`config.mk`:
```
export PLATFORM = ihp-sg13g2
export DESIGN_NAME = uart_tx_feeder
export DESIGN_NICKNAME = d
export VERILOG_FILES = /design/src/rtl/uart_tx_feeder.sv
export SDC_FILE = /design/constraint.sdc
export NUM_CORES = 1
export LEC_CHECK = 0
export ABC_AREA = 1
export BUFFER_PORTS_ARGS = -buffer_cell sg13g2_buf_4
export CAP_MARGIN = 40
export CELL_PAD_IN_SITES_DETAIL_PLACEMENT = 1
export CELL_PAD_IN_SITES_GLOBAL_PLACEMENT = 1
export CORE_MARGIN = 25
export CORE_UTILIZATION = 35
export CTS_BUF_LIST = sg13g2_buf_8 sg13g2_buf_16
export DETAILED_ROUTE_END_ITERATION = 16
export GPL_ROUTABILITY_DRIVEN = 1
export HOLD_SLACK_MARGIN = 0.03
export PLACE_DENSITY_LB_ADDON = 0.1
export SYNTH_ARGS = -nofsm -noshare
export SYNTH_HDL_FRONTEND = slang
export SYNTH_SLANG_ARGS = --single-unit
```
`constraint.sdc`:
```
create_clock -name i_clk -period 1.6 [get_ports i_clk]
set_input_delay 0.08 -clock i_clk [delete_from_list [all_inputs] [get_ports i_clk]]
set_output_delay 0.08 -clock i_clk [all_outputs]
set_load 0.05 [all_outputs]
```
`src/rtl/uart_tx_feeder.sv`:
```
// -----------------------------------------------------------------------------
// uart_tx_feeder
//
// Frame queue and launch sequencer that sits directly in front of a UART
// transmitter. Core logic pushes frames into a synchronous FIFO. One frame at
// a time is popped into a holding register. A rising-edge start request is
// then issued. The next frame is not launched until the transmitter's
// stop-bit done level has been seen to rise and then fall.
//
// Parameters
//   DATA_FRAME : frame width in bits (5..9), must match the transmitter
//   DEPTH      : FIFO entries, power of two, 2..256
//   START_HOLD : cycles o_tx_start is held high per frame, >= 1
//
// Ports
//   i_clk        system clock
//   i_rst        synchronous active-high reset
//   i_wr_data    frame to enqueue
//   i_wr_en      enqueue strobe, sampled every cycle
//   o_full       FIFO holds DEPTH entries
//   o_empty      FIFO holds no entries
//   o_level      current FIFO occupancy
//   o_overflow   sticky, set when a write is attempted while full
//   o_tx_data    frame presented to the transmitter
//   o_tx_start   start request; the transmitter acts on its rising edge
//   i_tx_done    transmitter done level, high during the stop bit
//   o_busy       a frame is in flight (sequencer not idle)
//
// All outputs come straight from flops.
// -----------------------------------------------------------------------------
module uart_tx_feeder #(
  parameter int DATA_FRAME = 8,
  parameter int DEPTH      = 16,
  parameter int START_HOLD = 2
) (
  input  logic                       i_clk,
  input  logic                       i_rst,
  input  logic [DATA_FRAME-1:0]      i_wr_data,
  input  logic                       i_wr_en,
  output logic                       o_full,
  output logic                       o_empty,
  output logic [$clog2(DEPTH+1)-1:0] o_level,
  output logic                       o_overflow,
  output logic [DATA_FRAME-1:0]      o_tx_data,
  output logic                       o_tx_start,
  input  logic                       i_tx_done,
  output logic                       o_busy
);

  localparam int AW = $clog2(DEPTH);
  localparam int LW = $clog2(DEPTH + 1);
  localparam int CW = (START_HOLD > 1) ? $clog2(START_HOLD) : 1;

  typedef enum logic [2:0] {
    ST_IDLE    = 3'd0,
    ST_SETUP   = 3'd1,
    ST_START   = 3'd2,
    ST_WAIT_HI = 3'd3,
    ST_WAIT_LO = 3'd4
  } state_t;

  // FIFO storage and bookkeeping
  logic [DATA_FRAME-1:0] r_mem [DEPTH];
  logic [AW-1:0]         r_wr_ptr;
  logic [AW-1:0]         r_rd_ptr;
  logic [LW-1:0]         r_level;
  logic                  r_full;
  logic                  r_empty;
  logic                  r_overflow;

  // Sequencer
  state_t                r_state;
  state_t                w_state_nxt;
  logic [CW-1:0]         r_hold_cnt;
  logic [CW-1:0]         w_hold_cnt_nxt;
  logic                  r_done_seen_lo;
  logic                  w_done_seen_lo_nxt;

  // Registered outputs
  logic [DATA_FRAME-1:0] r_tx_data;
  logic                  r_tx_start;
  logic                  r_busy;

  // Handshake / next-state wires
  logic                  w_wr_accept;
  logic                  w_pop;
  logic [LW-1:0]         w_level_nxt;
  logic                  w_full_nxt;
  logic                  w_empty_nxt;

  // Full is judged on the registered flag, so a write in the same cycle as a
  // pop from a full FIFO is still refused.
  assign w_wr_accept = i_wr_en & ~r_full;

  // Occupancy next-state: a write and a pop together leave the level alone.
  always_comb begin
    w_level_nxt = r_level;
    case ({w_wr_accept, w_pop})
      2'b10:   w_level_nxt = r_level + LW'(1);
      2'b01:   w_level_nxt = r_level - LW'(1);
      default: w_level_nxt = r_level;
    endcase
    w_full_nxt  = (w_level_nxt == LW'(DEPTH));
    w_empty_nxt = (w_level_nxt == LW'(0));
  end

  // FIFO storage write port; contents need no reset because the pointers do.
  always_ff @(posedge i_clk) begin
    if (w_wr_accept) begin
      r_mem[r_wr_ptr] <= i_wr_data;
    end
  end

  // FIFO pointers, occupancy flags and sticky overflow.
  always_ff @(posedge i_clk) begin
    if (i_rst) begin
      r_wr_ptr   <= {AW{1'b0}};
      r_rd_ptr   <= {AW{1'b0}};
      r_level    <= {LW{1'b0}};
      r_full     <= 1'b0;
      r_empty    <= 1'b1;
      r_overflow <= 1'b0;
    end else begin
      // DEPTH is a power of two, so the pointers wrap naturally.
      if (w_wr_accept) begin
        r_wr_ptr <= r_wr_ptr + AW'(1);
      end
      if (w_pop) begin
        r_rd_ptr <= r_rd_ptr + AW'(1);
      end
      r_level <= w_level_nxt;
      r_full  <= w_full_nxt;
      r_empty <= w_empty_nxt;
      if (i_wr_en && r_full) begin
        r_overflow <= 1'b1;
      end
    end
  end

  // Sequencer next-state, pop request and start-hold counter.
  always_comb begin
    w_state_nxt    = r_state;
    w_hold_cnt_nxt = r_hold_cnt;
    w_pop          = 1'b0;
    case (r_state)
      ST_IDLE: begin
        if (!r_empty) begin
          w_pop       = 1'b1;
          w_state_nxt = ST_SETUP;
        end else begin
          w_state_nxt = ST_IDLE;
        end
      end
      ST_SETUP: begin
        // One quiet cycle so the data is settled before the start edge.
        w_state_nxt    = ST_START;
        w_hold_cnt_nxt = {CW{1'b0}};
      end
      ST_START: begin
        if (r_hold_cnt == CW'(START_HOLD - 1)) begin
          w_state_nxt    = ST_WAIT_HI;
          w_hold_cnt_nxt = {CW{1'b0}};
        end else begin
          w_state_nxt    = ST_START;
          w_hold_cnt_nxt = r_hold_cnt + CW'(1);
        end
      end
      ST_WAIT_HI: begin
        // A done level that was already high when this frame was popped
        // belongs to an earlier frame; only a high that follows a low seen
        // during this frame counts.
        if (i_tx_done && r_done_seen_lo) begin
          w_state_nxt = ST_WAIT_LO;
        end else begin
          w_state_nxt = ST_WAIT_HI;
        end
      end
      ST_WAIT_LO: begin
        if (!i_tx_done) begin
          w_state_nxt = ST_IDLE;
        end else begin
          w_state_nxt = ST_WAIT_LO;
        end
      end
      default: begin
        w_state_nxt    = ST_IDLE;
        w_hold_cnt_nxt = {CW{1'b0}};
      end
    endcase
  end

  // Tracks whether i_tx_done has been low since the current frame was popped.
  always_comb begin
    w_done_seen_lo_nxt = r_done_seen_lo;
    if (w_pop) begin
      w_done_seen_lo_nxt = 1'b0;
    end else if ((r_state != ST_IDLE) && !i_tx_done) begin
      w_done_seen_lo_nxt = 1'b1;
    end else begin
      w_done_seen_lo_nxt = r_done_seen_lo;
    end
  end

  // Sequencer state register.
  always_ff @(posedge i_clk) begin
    if (i_rst) begin
      r_state        <= ST_IDLE;
      r_hold_cnt     <= {CW{1'b0}};
      r_done_seen_lo <= 1'b0;
    end else begin
      r_state        <= w_state_nxt;
      r_hold_cnt     <= w_hold_cnt_nxt;
      r_done_seen_lo <= w_done_seen_lo_nxt;
    end
  end

  // Output registers, decoded from the next state so they line up with it.
  always_ff @(posedge i_clk) begin
    if (i_rst) begin
      r_tx_data  <= {DATA_FRAME{1'b0}};
      r_tx_start <= 1'b0;
      r_busy     <= 1'b0;
    end else begin
      // The holding register only changes on a pop, so the frame is stable
      // from SETUP until the sequencer returns to idle.
      if (w_pop) begin
        r_tx_data <= r_mem[r_rd_ptr];
      end
      r_tx_start <= (w_state_nxt == ST_START);
      r_busy     <= (w_state_nxt != ST_IDLE);
    end
  end

  assign o_full     = r_full;
  assign o_empty    = r_empty;
  assign o_level    = r_level;
  assign o_overflow = r_overflow;
  assign o_tx_data  = r_tx_data;
  assign o_tx_start = r_tx_start;
  assign o_busy     = r_busy;

endmodule
```
`ihp-sg13g2_excerpts/config.mk`:
```
# Some lines of ihp-sg13g2/config.mk
# The design's config.mk overrides what is set with ?=.
export DONT_USE_CELLS += \
sg13g2_lgcp_1 \
sg13g2_sighold \
sg13g2_slgcp_1 \
sg13g2_dfrbp_2
export IO_PLACER_V ?= Metal2
export IO_PLACER_H ?= Metal3
export MIN_ROUTING_LAYER    ?= Metal2
export MAX_ROUTING_LAYER    ?= Metal5
```
`ihp-sg13g2_excerpts/tech.lef`:
```
# Some lines of ihp-sg13g2/lef/sg13g2_tech.lef
LAYER Metal2
  TYPE ROUTING ;
  DIRECTION VERTICAL ;
  PITCH 0.48 ;
  WIDTH 0.20 ;
END Metal2
LAYER Metal3
  TYPE ROUTING ;
  DIRECTION HORIZONTAL ;
  PITCH 0.42 ;
  WIDTH 0.20 ;
END Metal3
LAYER Metal4
  TYPE ROUTING ;
  DIRECTION VERTICAL ;
  PITCH 0.48 ;
  WIDTH 0.20 ;
END Metal4
LAYER Metal5
  TYPE ROUTING ;
  DIRECTION HORIZONTAL ;
  PITCH 0.42 ;
  WIDTH 0.20 ;
END Metal5
# Some lines of ihp-sg13g2/lef/sg13g2_stdcell.lef
SITE CoreSite
  CLASS CORE ;
  SIZE 0.48 BY 3.78 ;
END CoreSite
```
`ihp-sg13g2_excerpts/setRC.tcl`:
```
# Some lines of ihp-sg13g2/setRC.tcl
# Resistance in kohm and capacitance in pF, per um of wire. Final timing uses extracted values instead.
set_layer_rc -layer Metal2 -resistance 2.53519E-03 -capacitance 1.69121E-04
set_layer_rc -layer Metal3 -resistance 1.54329E-03 -capacitance 1.82832E-04
set_layer_rc -layer Metal4 -resistance 6.31424E-04 -capacitance 1.66454E-04
set_layer_rc -layer Metal5 -resistance 6.84051E-04 -capacitance 8.57431E-05
set_wire_rc -signal -resistance 2.07259E-03 -capacitance 1.73072E-04
set_wire_rc -clock -resistance 2.48603E-03 -capacitance 1.44812E-04
```
`ihp-sg13g2_excerpts/cells.lib`:
```
/* An excerpt, not the whole library; the values are those that the flow read. It holds, for a
   selection of cell families, the type with the most total area after synthesis of the first run.
   It also covers part of the worst setup path after synthesis of the first run. Some of that path's
   arcs have their delay table, with only the index points near the path's slews and loads. Of an
   arc's conditions, only those that set its delay on the path are kept. The other tables are
   samples, cut to their first index points. Everything else is left out. */
/* ihp-sg13g2/lib/sg13g2_stdcell_typ_1p20V_25C.lib */
library (sg13g2_stdcell_typ_1p20V_25C) {
  delay_model : table_lookup;
  capacitive_load_unit (1,pf);
  leakage_power_unit : "1pW";
  time_unit : "1ns";
  voltage_unit : "1V";
  nom_temperature : 25;
  nom_voltage : 1.2;
  operating_conditions (sg13g2_stdcell_typ_1p20V_25C) {
    process : 1;
    temperature : 25;
    voltage : 1.2;
  }
  lu_table_template (TIMING_DELAY_7x7ds1) {
    variable_1 : input_net_transition;
    variable_2 : total_output_net_capacitance;
  }
  power_lut_template (passive_POWER_7x1ds1) {
    variable_1 : input_transition_time;
  }
  cell (sg13g2_buf_4) {
    area : 14.5152;
    pin (X) {
      direction : "output";
      function : "A";
      timing () {
        related_pin : "A";
        timing_sense : positive_unate;
        timing_type : combinational;
        cell_fall (TIMING_DELAY_7x7ds1) {
          index_1 ("0.0186, 0.0966, 0.174");
          index_2 ("0.001, 0.0936");
          values ( \
            "0.0624446, 0.126646", \
            "0.0998451, 0.165055", \
            "0.124525, 0.191821" \
          );
        }
      }
    }
    pin (A) {
      direction : "input";
      capacitance : 0.00370215;
    }
  }
  cell (sg13g2_dfrbpq_1) {
    area : 48.9888;
    cell_leakage_power : 510.516;
    pin (Q) {
      direction : "output";
      function : "IQ";
      timing () {
        related_pin : "CLK";
        timing_sense : non_unate;
        timing_type : rising_edge;
        cell_rise (TIMING_DELAY_7x7ds1) {
          index_1 ("0.0186, 0.0966");
          index_2 ("0.0234, 0.039, 0.0648");
          values ( \
            "0.221556, 0.264872, 0.336742", \
            "0.259702, 0.303134, 0.374646" \
          );
        }
      }
    }
    pin (CLK) {
      direction : "input";
      capacitance : 0.00276968;
      internal_power () {
        rise_power (passive_POWER_7x1ds1) {
          index_1 ("0.0186, 0.0966, 0.174");
          values ( \
            "0.0110468, 0.0106605, 0.0106869" \
          );
        }
      }
    }
    pin (D) {
      direction : "input";
      capacitance : 0.00141962;
    }
    pin (RESET_B) {
      direction : "input";
      capacitance : 0.00508666;
    }
    ff (IQ,IQN) {
      clear : "RESET_B'";
      clocked_on : "CLK";
      next_state : "D";
    }
  }
  cell (sg13g2_nand2_1) {
    area : 7.2576;
    cell_leakage_power : 81.2456;
    pin (Y) {
      direction : "output";
      function : "!(A*B)";
    }
    pin (A) {
      direction : "input";
      capacitance : 0.00288593;
    }
    pin (B) {
      direction : "input";
      capacitance : 0.00297812;
    }
  }
  cell (sg13g2_nand3_1) {
    area : 9.072;
    pin (Y) {
      direction : "output";
      function : "!(A*B*C)";
      timing () {
        related_pin : "C";
        timing_sense : negative_unate;
        timing_type : combinational;
        cell_fall (TIMING_DELAY_7x7ds1) {
          index_1 ("0.0186, 0.0966");
          index_2 ("0.001, 0.0234");
          values ( \
            "0.0571511, 0.192513", \
            "0.0828929, 0.223763" \
          );
        }
      }
    }
    pin (A) {
      direction : "input";
      capacitance : 0.00287977;
    }
    pin (B) {
      direction : "input";
      capacitance : 0.00300949;
    }
    pin (C) {
      direction : "input";
      capacitance : 0.00297917;
    }
  }
  cell (sg13g2_o21ai_1) {
    area : 9.072;
    cell_leakage_power : 126.64;
    pin (Y) {
      direction : "output";
      function : "!((A1+A2)*B1)";
    }
    pin (A1) {
      direction : "input";
      capacitance : 0.00337155;
    }
    pin (A2) {
      direction : "input";
      capacitance : 0.0033406;
    }
    pin (B1) {
      direction : "input";
      capacitance : 0.00320963;
    }
  }
  cell (sg13g2_xor2_1) {
    area : 14.5152;
    pin (X) {
      direction : "output";
      function : "(A^B)";
      timing () {
        related_pin : "B";
        timing_sense : positive_unate;
        timing_type : combinational;
        when : "!A";
        cell_fall (TIMING_DELAY_7x7ds1) {
          index_1 ("0.0186, 0.0966");
          index_2 ("0.001, 0.0234");
          values ( \
            "0.0809645, 0.141876", \
            "0.112178, 0.174534" \
          );
        }
      }
    }
    pin (A) {
      direction : "input";
      capacitance : 0.00574527;
    }
    pin (B) {
      direction : "input";
      capacitance : 0.00513561;
    }
  }
}
```
======== The excerpt's cells in the synthesized netlist of the first run ========
cells by type
  cell type                      count  total area (µm²)
  dfrbpq_1                       159    7789.2
  o21ai_1                        134    1215.6
  nand2_1                        153    1110.4
  nand3_1                        81     734.8
  buf_4                          4      58.1
  xor2_1                         1      14.5
  types not in the excerpt (20)  303    2646.8
  total                          835    13569.5

======== Worst setup path after synthesis of the first run, arc by arc ========
Ideal clock, no wire load.
start of the path
  path kind ............................... reg-to-reg
  launch clock arrival .................... 0.0000 ns
arc by arc
  cell type  timing arc  edge in and out  slew at the input (ns)  fanout  output load (pF)  cell delay (ns)  arrival at the output (ns)
  dfrbpq_1   CLK -> Q    rise -> rise     0.0000                  3       0.0554            0.3014           0.3014
  nand2b_1   A_N -> Y    rise -> rise     0.2312                  3       0.0090            0.1415           0.4429
  nand3_1    C -> Y      rise -> fall     0.0550                  1       0.0036            0.0848           0.5278
  buf_4      A -> X      fall -> fall     0.0699                  7       0.0300            0.1074           0.6352
  nor2_2     B -> Y      fall -> rise     0.0389                  2       0.0088            0.0614           0.6965
  nor2_1     A -> Y      rise -> fall     0.0585                  1       0.0050            0.0498           0.7463
  xor2_1     B -> X      fall -> fall     0.0341                  1       0.0028            0.0922           0.8386
  nand2_1    A -> Y      fall -> rise     0.0696                  2       0.0059            0.0536           0.8921
  nand3_1    A -> Y      rise -> fall     0.0497                  1       0.0055            0.0821           0.9743
  nor2_2     B -> Y      fall -> rise     0.0748                  2       0.0062            0.0639           1.0382
  nand3_1    C -> Y      rise -> fall     0.0535                  1       0.0028            0.0800           1.1182
  nand2_1    A -> Y      fall -> rise     0.0569                  1       0.0014            0.0344           1.1526
end of the path
  data arrival time ....................... 1.1526 ns
  data required time ...................... 1.4783 ns
  path slack .............................. 0.3257 ns

==> out/results.txt, run 1 <==
Outcome - finished, violations left
Violated checks - max-fanout violations
Placed Area - 15400 um^2
Compound-Gate Fraction of Synth Area - 0.1420
Final setup margin - 0.1371 ns
DR vias - 6123
Net Sw Power - 0.003211 W
Reg area - 7789 um^2
Starting Density - 0.3586
Post-Route Setup TNS - 0 ns
Routed Antenna Nets - 0
WL Metal2 - 15780 um
Part of the cycle the worst path needs - 0.9143
Clock Power Share - 0.322
Synth Register Bits - 159
Final HPWL DP - 23380 um
Worst Tran Pin Value - 0.3351 ns
Fmax - 683.6 MHz
Maximum vdd drop - 0.01128 V
Hold path start - i_wr_data[1]
Clock net sink count - 159
HP Class - in -> reg
Finished layout cell area - 17040 um^2
Max-fanout violation count - 1
Pwr/cell area - 786.1 nW/um^2
Count of cell types in the netlist - 26
Wire length on Metal3 - 14370 um
Tap Cells - 0
Avg WL per Cell - 27.41 um
Most frequent cells in the layout - dfrbpq_1, tiehi, nand2_1, o21ai_1
CTS tree - built
DIE WIDTH - 246.9 um
Leak Pwr - 1294 nW
Die area - 60960 um^2
Hold Fails Final Rpt - 0
Hold slack final - 0.05819 ns
Endpoint class of the critical path - register
Part of the power in combinational logic - 0.188
Reg power frac - 0.490
Hold endpoint - r_mem[13][1]
Root Driver - buf_8
Final Slew Violations - 0
Internal power - 0.01019 W
Top Layer Used - Metal4
Clock-pin slew on the worst setup and hold paths - 0.03 ns
Area grow syn2layout - 25.59%
Post-synthesis mux area share - 0
Share of layout cells above drive strength 1 - 0.1109
Initial antenna violation count - 0
Tot GR Track Use - 0.06743
Cell Area, Synth - 13570 um^2
Slew headroom - 0.8664
Worst Skew - 0.006227 ns
CP Max Fanout - 6
Sw Ratio - 0.2396
Seq/Total Area, Yosys - 0.5740
Core ar. - 37850 um^2
Vias per cell - 5.477
First-pass detailed-route iteration total - 4
XOR/XNOR Fraction of Synth Area - 0.004279
IO Count - 30
Vias in the first global route - 6698
GPL Wtd Cong - 0.4819
Main combinational cell family by area after synthesis - simple AND/OR/NAND/NOR gates
H-Tree Depth - 5
Crit. Startpoint - r_rd_ptr[0]
Global route overflow - 0
R2r endpoint - o_tx_data[4]
Final setup viols - 0
Post-Syn Instances - 835
Clk buf depth - 3
Final min period - 1.463 ns
Clock latency on the worst-skew pair - 0.37 ns
DRT iter0 DRCs - 261
Cell depth of the worst flop-to-flop path - 10
Syn_area_per_cell - 16.25 um^2
PortBufs - 29
R2R setup slack - 0.14 ns
Nets@finish - 1131
Max Cap Viol - 0
FP Rows - 51
Die Y - 246.9 um
CP required - 1.85 ns
Crit Path Category - reg -> reg
Multi-input logic area - 5113 um^2
TritonCTS Buffers - 49
Largest net degree at the start of global routing - 17
WL Metal4 - 491 um
# fillers - 2627
Critical R2R Launch - r_rd_ptr[0]
Ant diodes - 0
Remaining DRCs - 0
Critical Path Source Type - register
First-pass GRT wire length - 46660 um
Worst hold path stage count - 3
Final WL - 30640 um
Yosys Warn Count - 1
Place WS - 0.09245 ns
Fraction of the mapped netlist area in simple logic gates - 0.2305
Critical path arrival - 1.71 ns
==> cell usage after synthesis <==
cell type  number  share of area
buf_2          23          0.015
nor2b_2         1        0.00094
nor3_1         12         0.0080
inv_1          31          0.012
or3_1           1        0.00094
a221oi_1        5         0.0053
dfrbpq_1      159           0.57
nor2_2          7         0.0056
nand2_1       153          0.082
nor3_2          3         0.0036
nor2b_1         2         0.0013
a21oi_1        54          0.036
nand2b_1       58          0.039
and2_1          4         0.0027
nand2_2        12         0.0096
tiehi           1        0.00053
o21ai_1       134          0.090
buf_4           4         0.0043
xor2_1          1         0.0011
a22oi_1        11         0.0088
nor2_1         41          0.022
nand2b_2        1         0.0011
nand3_1        81          0.054
buf_1          31          0.017
a21oi_2         2         0.0021
xnor2_1         3         0.0032
==> state kept, by name, summed over array words and instances (netlist names) <==
| signal | count |
|---|---|
| o_busy | 1 |
| o_empty | 1 |
| o_full | 1 |
| o_level | 5 |
| o_overflow | 1 |
| o_tx_data | 8 |
| o_tx_start | 1 |
| r_done_seen_lo | 1 |
| r_hold_cnt | 1 |
| r_mem | 128 |
| r_rd_ptr | 4 |
| r_state | 3 |
| r_wr_ptr | 4 |
==> timing repair <==
item,CTS,global route
hold buffers,5,0
setup buffers,0,4
hold endpoints to repair,12,0
gates resized for setup,0,2
setup endpoints to repair,0,10
==> through the flow <==
stage,power (W),util,cells
4_1_cts,0.01352,0.4491,1114
3_3_place_gp,0.009139,0.4070,1059
5_1_grt,0.01403,0.4503,1118
3_5_place_dp,0.009163,0.4070,1059
2_1_floorplan,0.008212,-,993
6_report,0.01340,0.4503,1118
==> worst max-delay path: stages (launching register included) <==
cell and delay [ns]:
dfrbpq_1 0.24, buf_1 0.18, buf_1 0.19, buf_1 0.16, nand2b_1 0.08, nand3_1 0.05
nand3_1 0.11, nand3_1 0.09, a21oi_1 0.09, a21oi_1 0.08, nor2_1 0.04
==> worst max path at each step <==
| stage | end |
|---|---|
| floorplan | o_empty |
| global placement | r_mem[6][4] |
| detailed placement | r_mem[6][4] |
| CTS | r_mem[6][4] |
| global route | o_tx_data[4] |
| finish | o_tx_data[4] |
==> layout make-up <==
class / instances / share of cell area
clock buffers: 49 / 0.08826
inverters: 31 / 0.01011
repair buffers: 133 / 0.07655
clock inverters: 1 / 0.0003194
multi-input cells: 586 / 0.3000
tie cells: 159 / 0.06771
flip-flops and latches: 159 / 0.4570
==> power by group through the flow <==
| stage | sequential (W) | clock (W) | combinational [W] |
|---|---|---|---|
| after floorplan | 0.00678 | 0 | 0.00143 |
| after global placement | 0.00662 | 0 | 0.00252 |
| after detailed placement | 0.00662 | 0 | 0.00254 |
| after CTS | 0.00658 | 0.00437 | 0.00257 |
| after global routing | 0.00662 | 0.00455 | 0.00285 |
| final | 0.00657 | 0.00431 | 0.00252 |
==> layer usage <==
layer / vias up / global-route usage
Metal4: 0 / 0
Metal3: 44 / 0.1158
Metal1: 3331 / -
Metal5: - / 0
Metal2: 2748 / 0.1579
==> kinds of logic after synthesis <==
kind of cell	Yosys count
other	1
buffers and inverters	89
and+or+nand+nor	376
AOI/OAI and AO/OA	206
DFF	159
xor gates and xnor gates	4
(Power assumes the default switching activity.)
==> run 2, diff against run 1 <==
--- a/config.mk
+++ b/config.mk
@@ -6,6 +6,7 @@
 export NUM_CORES = 1
 export LEC_CHECK = 0
 export ABC_AREA = 1
+export ABC_CLOCK_PERIOD_IN_PS = 1600
 export BUFFER_PORTS_ARGS = -buffer_cell sg13g2_buf_4
 export CAP_MARGIN = 40
 export CELL_PAD_IN_SITES_DETAIL_PLACEMENT = 1
@@ -17,6 +18,7 @@
 export GPL_ROUTABILITY_DRIVEN = 1
 export HOLD_SLACK_MARGIN = 0.03
 export PLACE_DENSITY_LB_ADDON = 0.1
+export RECOVER_POWER = 100
 export SYNTH_ARGS = -nofsm -noshare
 export SYNTH_HDL_FRONTEND = slang
 export SYNTH_SLANG_ARGS = --single-unit
==> run 2 against run 1 <==
The flow still finishes with violations (max-fanout violations). Sequential share of layout area grew 0.57 points. Count of clock-buffer cells in the layout is the same. Non-clock buffer count is the same. Die area stayed put. Sequential power about the same. Maximum frequency increased by 0.24%. Critical path type unchanged. Largest cell class unchanged.
==> out/results.txt, run 2 (synthesis results as in run 1) <==
Max Cap Viol - 0 (unchanged)
Vias per cell - 5.493 (+0.29%)
Clk buf depth - 3 (unchanged)
Fmax - 685.2 MHz (+0.24%)
Initial antenna violation count - 0 (unchanged)
IO Count - 30 (unchanged)
Root Driver - buf_8
Critical path arrival - 1.71 ns (about the same)
Commonest non-fill, non-tap cell in the layout - nand2_1
Final Slew Violations - 0 (unchanged)
Global route overflow - 0 (unchanged)
Avg WL per Cell - 27.37 um (-0.12%)
Worst Tran Pin Value - 0.3370 ns (+0.001950 ns)
Hold Fails Final Rpt - 0 (unchanged)
WL Metal4 - 457 um (-6.9%)
Reg area - 7789 um^2 (unchanged)
Max-fanout violation count - 1 (unchanged)
Core ar. - 37850 um^2 (unchanged)
TritonCTS Buffers - 49 (unchanged)
HP Class - in -> reg
Final WL - 30600 um (-0.12%)
Die area - 60960 um^2 (unchanged)
Violated checks - max-fanout violations
Crit Path Category - reg -> reg
Share of layout cells above drive strength 1 - 0.07692 (-0.03399)
CP cell instances - buf_1 -> buf_1 -> buf_1 -> nand2b_1 -> nand3_1 -> nand3_1 -> nand3_1 -> a21oi_1 -> a21oi_1 -> nor2_1
First-pass detailed-route iteration total - 4 (unchanged)
Maximum vdd drop - 0.01127 V (about the same)
Starting Density - 0.3586 (unchanged)
Most frequent cells in the layout - nand2_1, dfrbpq_1, tiehi, o21ai_1, buf_1
Final setup viols - 0 (unchanged)
Endpoint class of the critical path - register
Clock net sink count - 159 (unchanged)
Remaining DRCs - 0 (unchanged)
# fillers - 2644 (+0.65%)
First-pass GRT wire length - 46660 um (unchanged)
Largest Register - r_mem
Cell depth of the worst flop-to-flop path - 10 (unchanged)
PortBufs - 29 (unchanged)
R2R setup slack - 0.14 ns (about the same)
Number of flip-flops in the largest register - 128 (unchanged)
Worst hold path stage count - 3 (unchanged)
Area grow syn2layout - 24.05%
WL Metal2 - 15780 um (about the same)
Critical R2R Launch - r_rd_ptr[0]
CP Max Fanout - 6 (unchanged)
Hold slack final - 0.05991 ns (+0.001725 ns)
Die Y - 246.9 um (unchanged)
Vias in the first global route - 6698 (unchanged)
Nets@finish - 1131 (unchanged)
DRT iter0 DRCs - 279 (+6.9%)
Tap Cells - 0 (unchanged)
Worst Skew - 0.006570 ns (+0.0003432 ns)
Hold endpoint - r_mem[13][1]
CP required - 1.85 ns (about the same)
Ant diodes - 0 (unchanged)
Multi-input logic area - 5064 um^2 (-0.96%)
DR vias - 6141 (+0.29%)
Final HPWL DP - 23380 um (unchanged)
Outcome - finished, violations left
Max stage delay on crit path - 0.24 ns (about the same)
Part of the cycle the worst path needs - 0.9121 (-0.002214)
R2r endpoint - o_tx_data[4]
Power Total - 0.01327 W (-0.99%)
GPL Wtd Cong - 0.4819 (unchanged)
Slew headroom - 0.8656 (about the same)
Routed Antenna Nets - 0 (unchanged)
Crit. Startpoint - r_rd_ptr[0]
Final min period - 1.459 ns (-0.003542 ns)
Pwr/cell area - 788.0 nW/um^2 (+0.24%)
Critical Path Source Type - register
Hold path start - i_wr_data[1]
Wire length on Metal3 - 14360 um (about the same)
Largest net degree at the start of global routing - 17 (unchanged)
DIE WIDTH - 246.9 um (unchanged)
CTS tree - built
Slowest CP cell - dfrbpq_1
H-Tree Depth - 5 (unchanged)
Leak Pwr - 1301 nW (+0.55%)
Clock latency on the worst-skew pair - 0.37 ns (about the same)
FP Rows - 51 (unchanged)
Clock-pin slew on the worst setup and hold paths - 0.03 ns (about the same)
Tot GR Track Use - 0.06743 (unchanged)
[run 2: repair_timing]
item,4_1_cts,5_1_grt
hold endpoints to repair,12,0
setup buffers,0,4
endpoints found under the setup margin,0,10
hold buffers,5,0
resized for setup,0,2
[run 2: final cells by class]
class                      instances  area share
clock buffer                      49     0.08935
clock inverter                     1   0.0003233
inverter                          31     0.01024
multi-input combinational        586      0.3008
sequential                       159      0.4627
tie                              159     0.06855
timing repair buffer             133     0.06801
[run 2: routing by layer]
layer / up-vias / global-route usage / share of wire
Metal2: 2764 / 0.1579 / 0.52
Metal5: - / 0 / 0.00020
Metal1: 3329 / - / -
Metal3: 46 / 0.1158 / 0.47
Metal4: 2 / 0 / 0.015
[run 2: how the worst max path moves through the flow]
stage,endpoint,slack [ns],cells after the start
global placement,r_mem[6][4],0.1,5
finish,o_tx_data[4],0.14,10
detailed placement,r_mem[6][4],0.09,5
floorplan,o_empty,0.33,11
global route,o_tx_data[4],-0.01,10
CTS,r_mem[6][4],0.06,5
[run 2: worst max-delay path, delay by kind of cell (launching register included)]
| kind | cells | cell delay [ns] |
|---|---|---|
| compound gates | 2 | 0.17 |
| buf+inv | 3 | 0.53 |
| flops | 1 | 0.24 |
| simple gates | 5 | 0.37 |
[run 2: where the power goes]
group	switching [W]	internal, W	total (W)
clock network	0.00135	0.00297	0.00431
logic	0.00159	0.000805	0.00239
registers	0.000261	0.00630	0.00656
[run 2: stage by stage]
| step | TNS (ns) | util | instances | worst slack (ns) | area, um^2 |
|---|---|---|---|---|---|
| after floorplan | 0 | - | 993 | 0.3257 | 14720 |
| final | 0 | 0.4448 | 1118 | 0.1406 | 16830 |
| after detailed placement | 0 | 0.4070 | 1059 | 0.09245 | 15400 |
| after global placement | 0 | 0.4070 | 1059 | 0.09882 | 15400 |
| after global routing | -0.01329 | 0.4448 | 1118 | -0.01329 | 16830 |
| after CTS | 0 | 0.4491 | 1114 | 0.06380 | 17000 |
==> run 3, diff against run 2 <==
--- a/config.mk
+++ b/config.mk
@@ -11,6 +11,7 @@
 export CAP_MARGIN = 40
 export CELL_PAD_IN_SITES_DETAIL_PLACEMENT = 1
 export CELL_PAD_IN_SITES_GLOBAL_PLACEMENT = 1
+export CORE_ASPECT_RATIO = 0.8
 export CORE_MARGIN = 25
 export CORE_UTILIZATION = 35
 export CTS_BUF_LIST = sg13g2_buf_8 sg13g2_buf_16
==> run 3 against run 2 <==
Critical endpoint is now r_mem[4][0]. Maximum frequency up 1.8%. Flip-flop and latch count did not move. Count of clock-buffer cells in the layout stayed put. Non-clock buffer count up 11. Largest power group unchanged. Register-to-register slack better by 0.03 ns. Worst setup slack better by 0.025 ns. The flow still finishes with violations (max-fanout violations). Clock skew up 0.00067 ns. Wire length is 0.78% lower. Largest cell class unchanged. Critical path depth is 5 lower.
==> out/results.txt, run 3 (synthesis results as in run 1) <==
Clock net sink count - 159 (unchanged)
Starting Density - 0.3558 (-0.002780)
Inst Count DP - 1068 (+0.85%)
Hold Fails Final Rpt - 0 (unchanged)
Post-Route Setup TNS - 0 ns (unchanged)
Nets@finish - 1142 (+0.97%)
Fmax - 697.2 MHz (+1.8%)
Final setup viols - 0 (unchanged)
Part of the cycle the worst path needs - 0.8964 (-0.01569)
Vias per cell - 5.551 (+1.1%)
Routed Antenna Nets - 0 (unchanged)
Area grow syn2layout - 24.98%
Largest net degree at the start of global routing - 17 (unchanged)
Most frequent cells in the layout - dfrbpq_1, tiehi, nand2_1, o21ai_1, buf_1
Crit Path Category - reg -> reg
RSZ-0062 raised after global routing - false
Tap Cells - 0 (unchanged)
Clk buf depth - 3 (unchanged)
TritonCTS Buffers - 49 (unchanged)
Share of layout cells above drive strength 1 - 0.07706 (+0.0001363)
Critical Path Source Type - register
Clock-pin slew on the worst setup and hold paths - 0.03 ns (about the same)
Final Slew Violations - 0 (unchanged)
Initial antenna violation count - 0 (unchanged)
Worst Skew - 0.007236 ns (+0.0006661 ns)
CP Max Fanout - 8 (+2)
Final Util - 0.4446 (about the same)
Post_cts resized - 0 (unchanged)
IO Count - 30 (unchanged)
Worst Tran Pin Value - 0.3238 ns (-0.01320 ns)
Final WL - 30370 um (-0.78%)
PortBufs - 29 (unchanged)
CP required - 1.84 ns (about the same)
Largest Register - r_mem
Maximum vdd drop - 0.02026 V (+80%)
Max-fanout violation count - 1 (unchanged)
Violated checks - max-fanout violations
Core ar. - 38140 um^2 (+0.78%)
First-pass detailed-route iteration total - 4 (unchanged)
Place WS - 0.1339 ns (+0.04148 ns)
Slew headroom - 0.8708 (+0.005263)
Vias in the first global route - 6950 (+3.8%)
First-pass GRT wire length - 47330 um (+1.4%)
H-Tree Depth - 5 (unchanged)
Global route overflow - 0 (unchanged)
DRT iter0 DRCs - 194 (-30%)
Clock latency on the worst-skew pair - 0.38 ns (about the same)
Max Cap Viol - 0 (unchanged)
FP Rows - 46 (-9.8%)
Final Non-Filler Cells - 1129 (+0.98%)
Final min period - 1.434 ns (-0.02511 ns)
Die area - 61080 um^2 (+0.20%)
Critical path arrival - 1.67 ns (-0.04 ns)
Avg WL per Cell - 26.90 um (-1.7%)
Remaining DRCs - 0 (unchanged)
Pwr/cell area - 785.1 nW/um^2 (-0.37%)
HP Class - in -> reg
Endpoint class of the critical path - register
Final setup margin - 0.1657 ns (+0.02511 ns)
DIE WIDTH - 270.1 um (+9.4%)
DR vias - 6267 (+2.1%)
Leak Pwr - 1317 nW (+1.2%)
Ant diodes - 0 (unchanged)
Final HPWL DP - 23590 um (+0.89%)
Root Driver - buf_8
CTS tree - built
GPL Wtd Cong - 0.4711 (-2.2%)
Outcome - finished, violations left
Tot GR Track Use - 0.06780 (+0.0003724)
Number of flip-flops in the largest register - 128 (unchanged)
Die Y - 226.1 um (-8.4%)
==> run 3: critical path, cell delays in order, from the launching register on <==
cell,delay (ns)
dfrbpq_1,0.19
nand2b_1,0.16
nor2_1,0.30
nand3_1,0.34
buf_1,0.21
o21ai_1,0.11
==> run 3: metal layers <==
metal,track usage,routed length (um)
Metal5,0,0
Metal4,0,422
Metal3,0.1238,15010
Metal2,0.1494,14930
==> run 3: metrics by stage <==
stage                     power, W  hold WS [ns]  instance area, um^2
after global placement    0.009165        0.2434                15470
after CTS                  0.01354       0.05196                17120
after floorplan           0.008212        0.1996                14720
after detailed placement  0.009173        0.2401                15470
after global routing       0.01393       0.07585                16960
final                      0.01331       0.06327                16960
==> run 3: cell type report <==
| cell class | count | area [um^2] |
|---|---|---|
| clock buffers | 49 | 1504 |
| repair buffers | 144 | 1256 |
| multi-input cells | 586 | 5082 |
| clock inverters | 1 | 5.443 |
| fillers | 2641 | 21180 |
| tie cells | 159 | 1154 |
| flip-flops and latches | 159 | 7789 |
| inverters | 31 | 168.7 |
==> run 3: report_power, final <==
group / switching (W) / internal [W]
clock: 0.00135 / 0.00297
combinational: 0.00162 / 0.000812
sequential: 0.000264 / 0.00630
total: 0.00324 / 0.0101
==> run 3: path summary, 6_finish.rpt <==
kind                      from           end  slack [ns]  cells after the start
setup / recovery        o_full   r_mem[4][0]        0.17                      5
hold / removal    i_wr_data[5]  r_mem[12][5]        0.06                      3
setup reg to reg        o_full   r_mem[4][0]        0.17                      5
hold reg to reg     o_overflow    o_overflow        0.28                      2
==> run 3: repair_timing <==
action                                  4_1_cts  5_1_grt
endpoints found under the hold margin        22        0
endpoints found under the setup margin        0        7
hold buffers                                  9        0
setup buffers                                 0        2
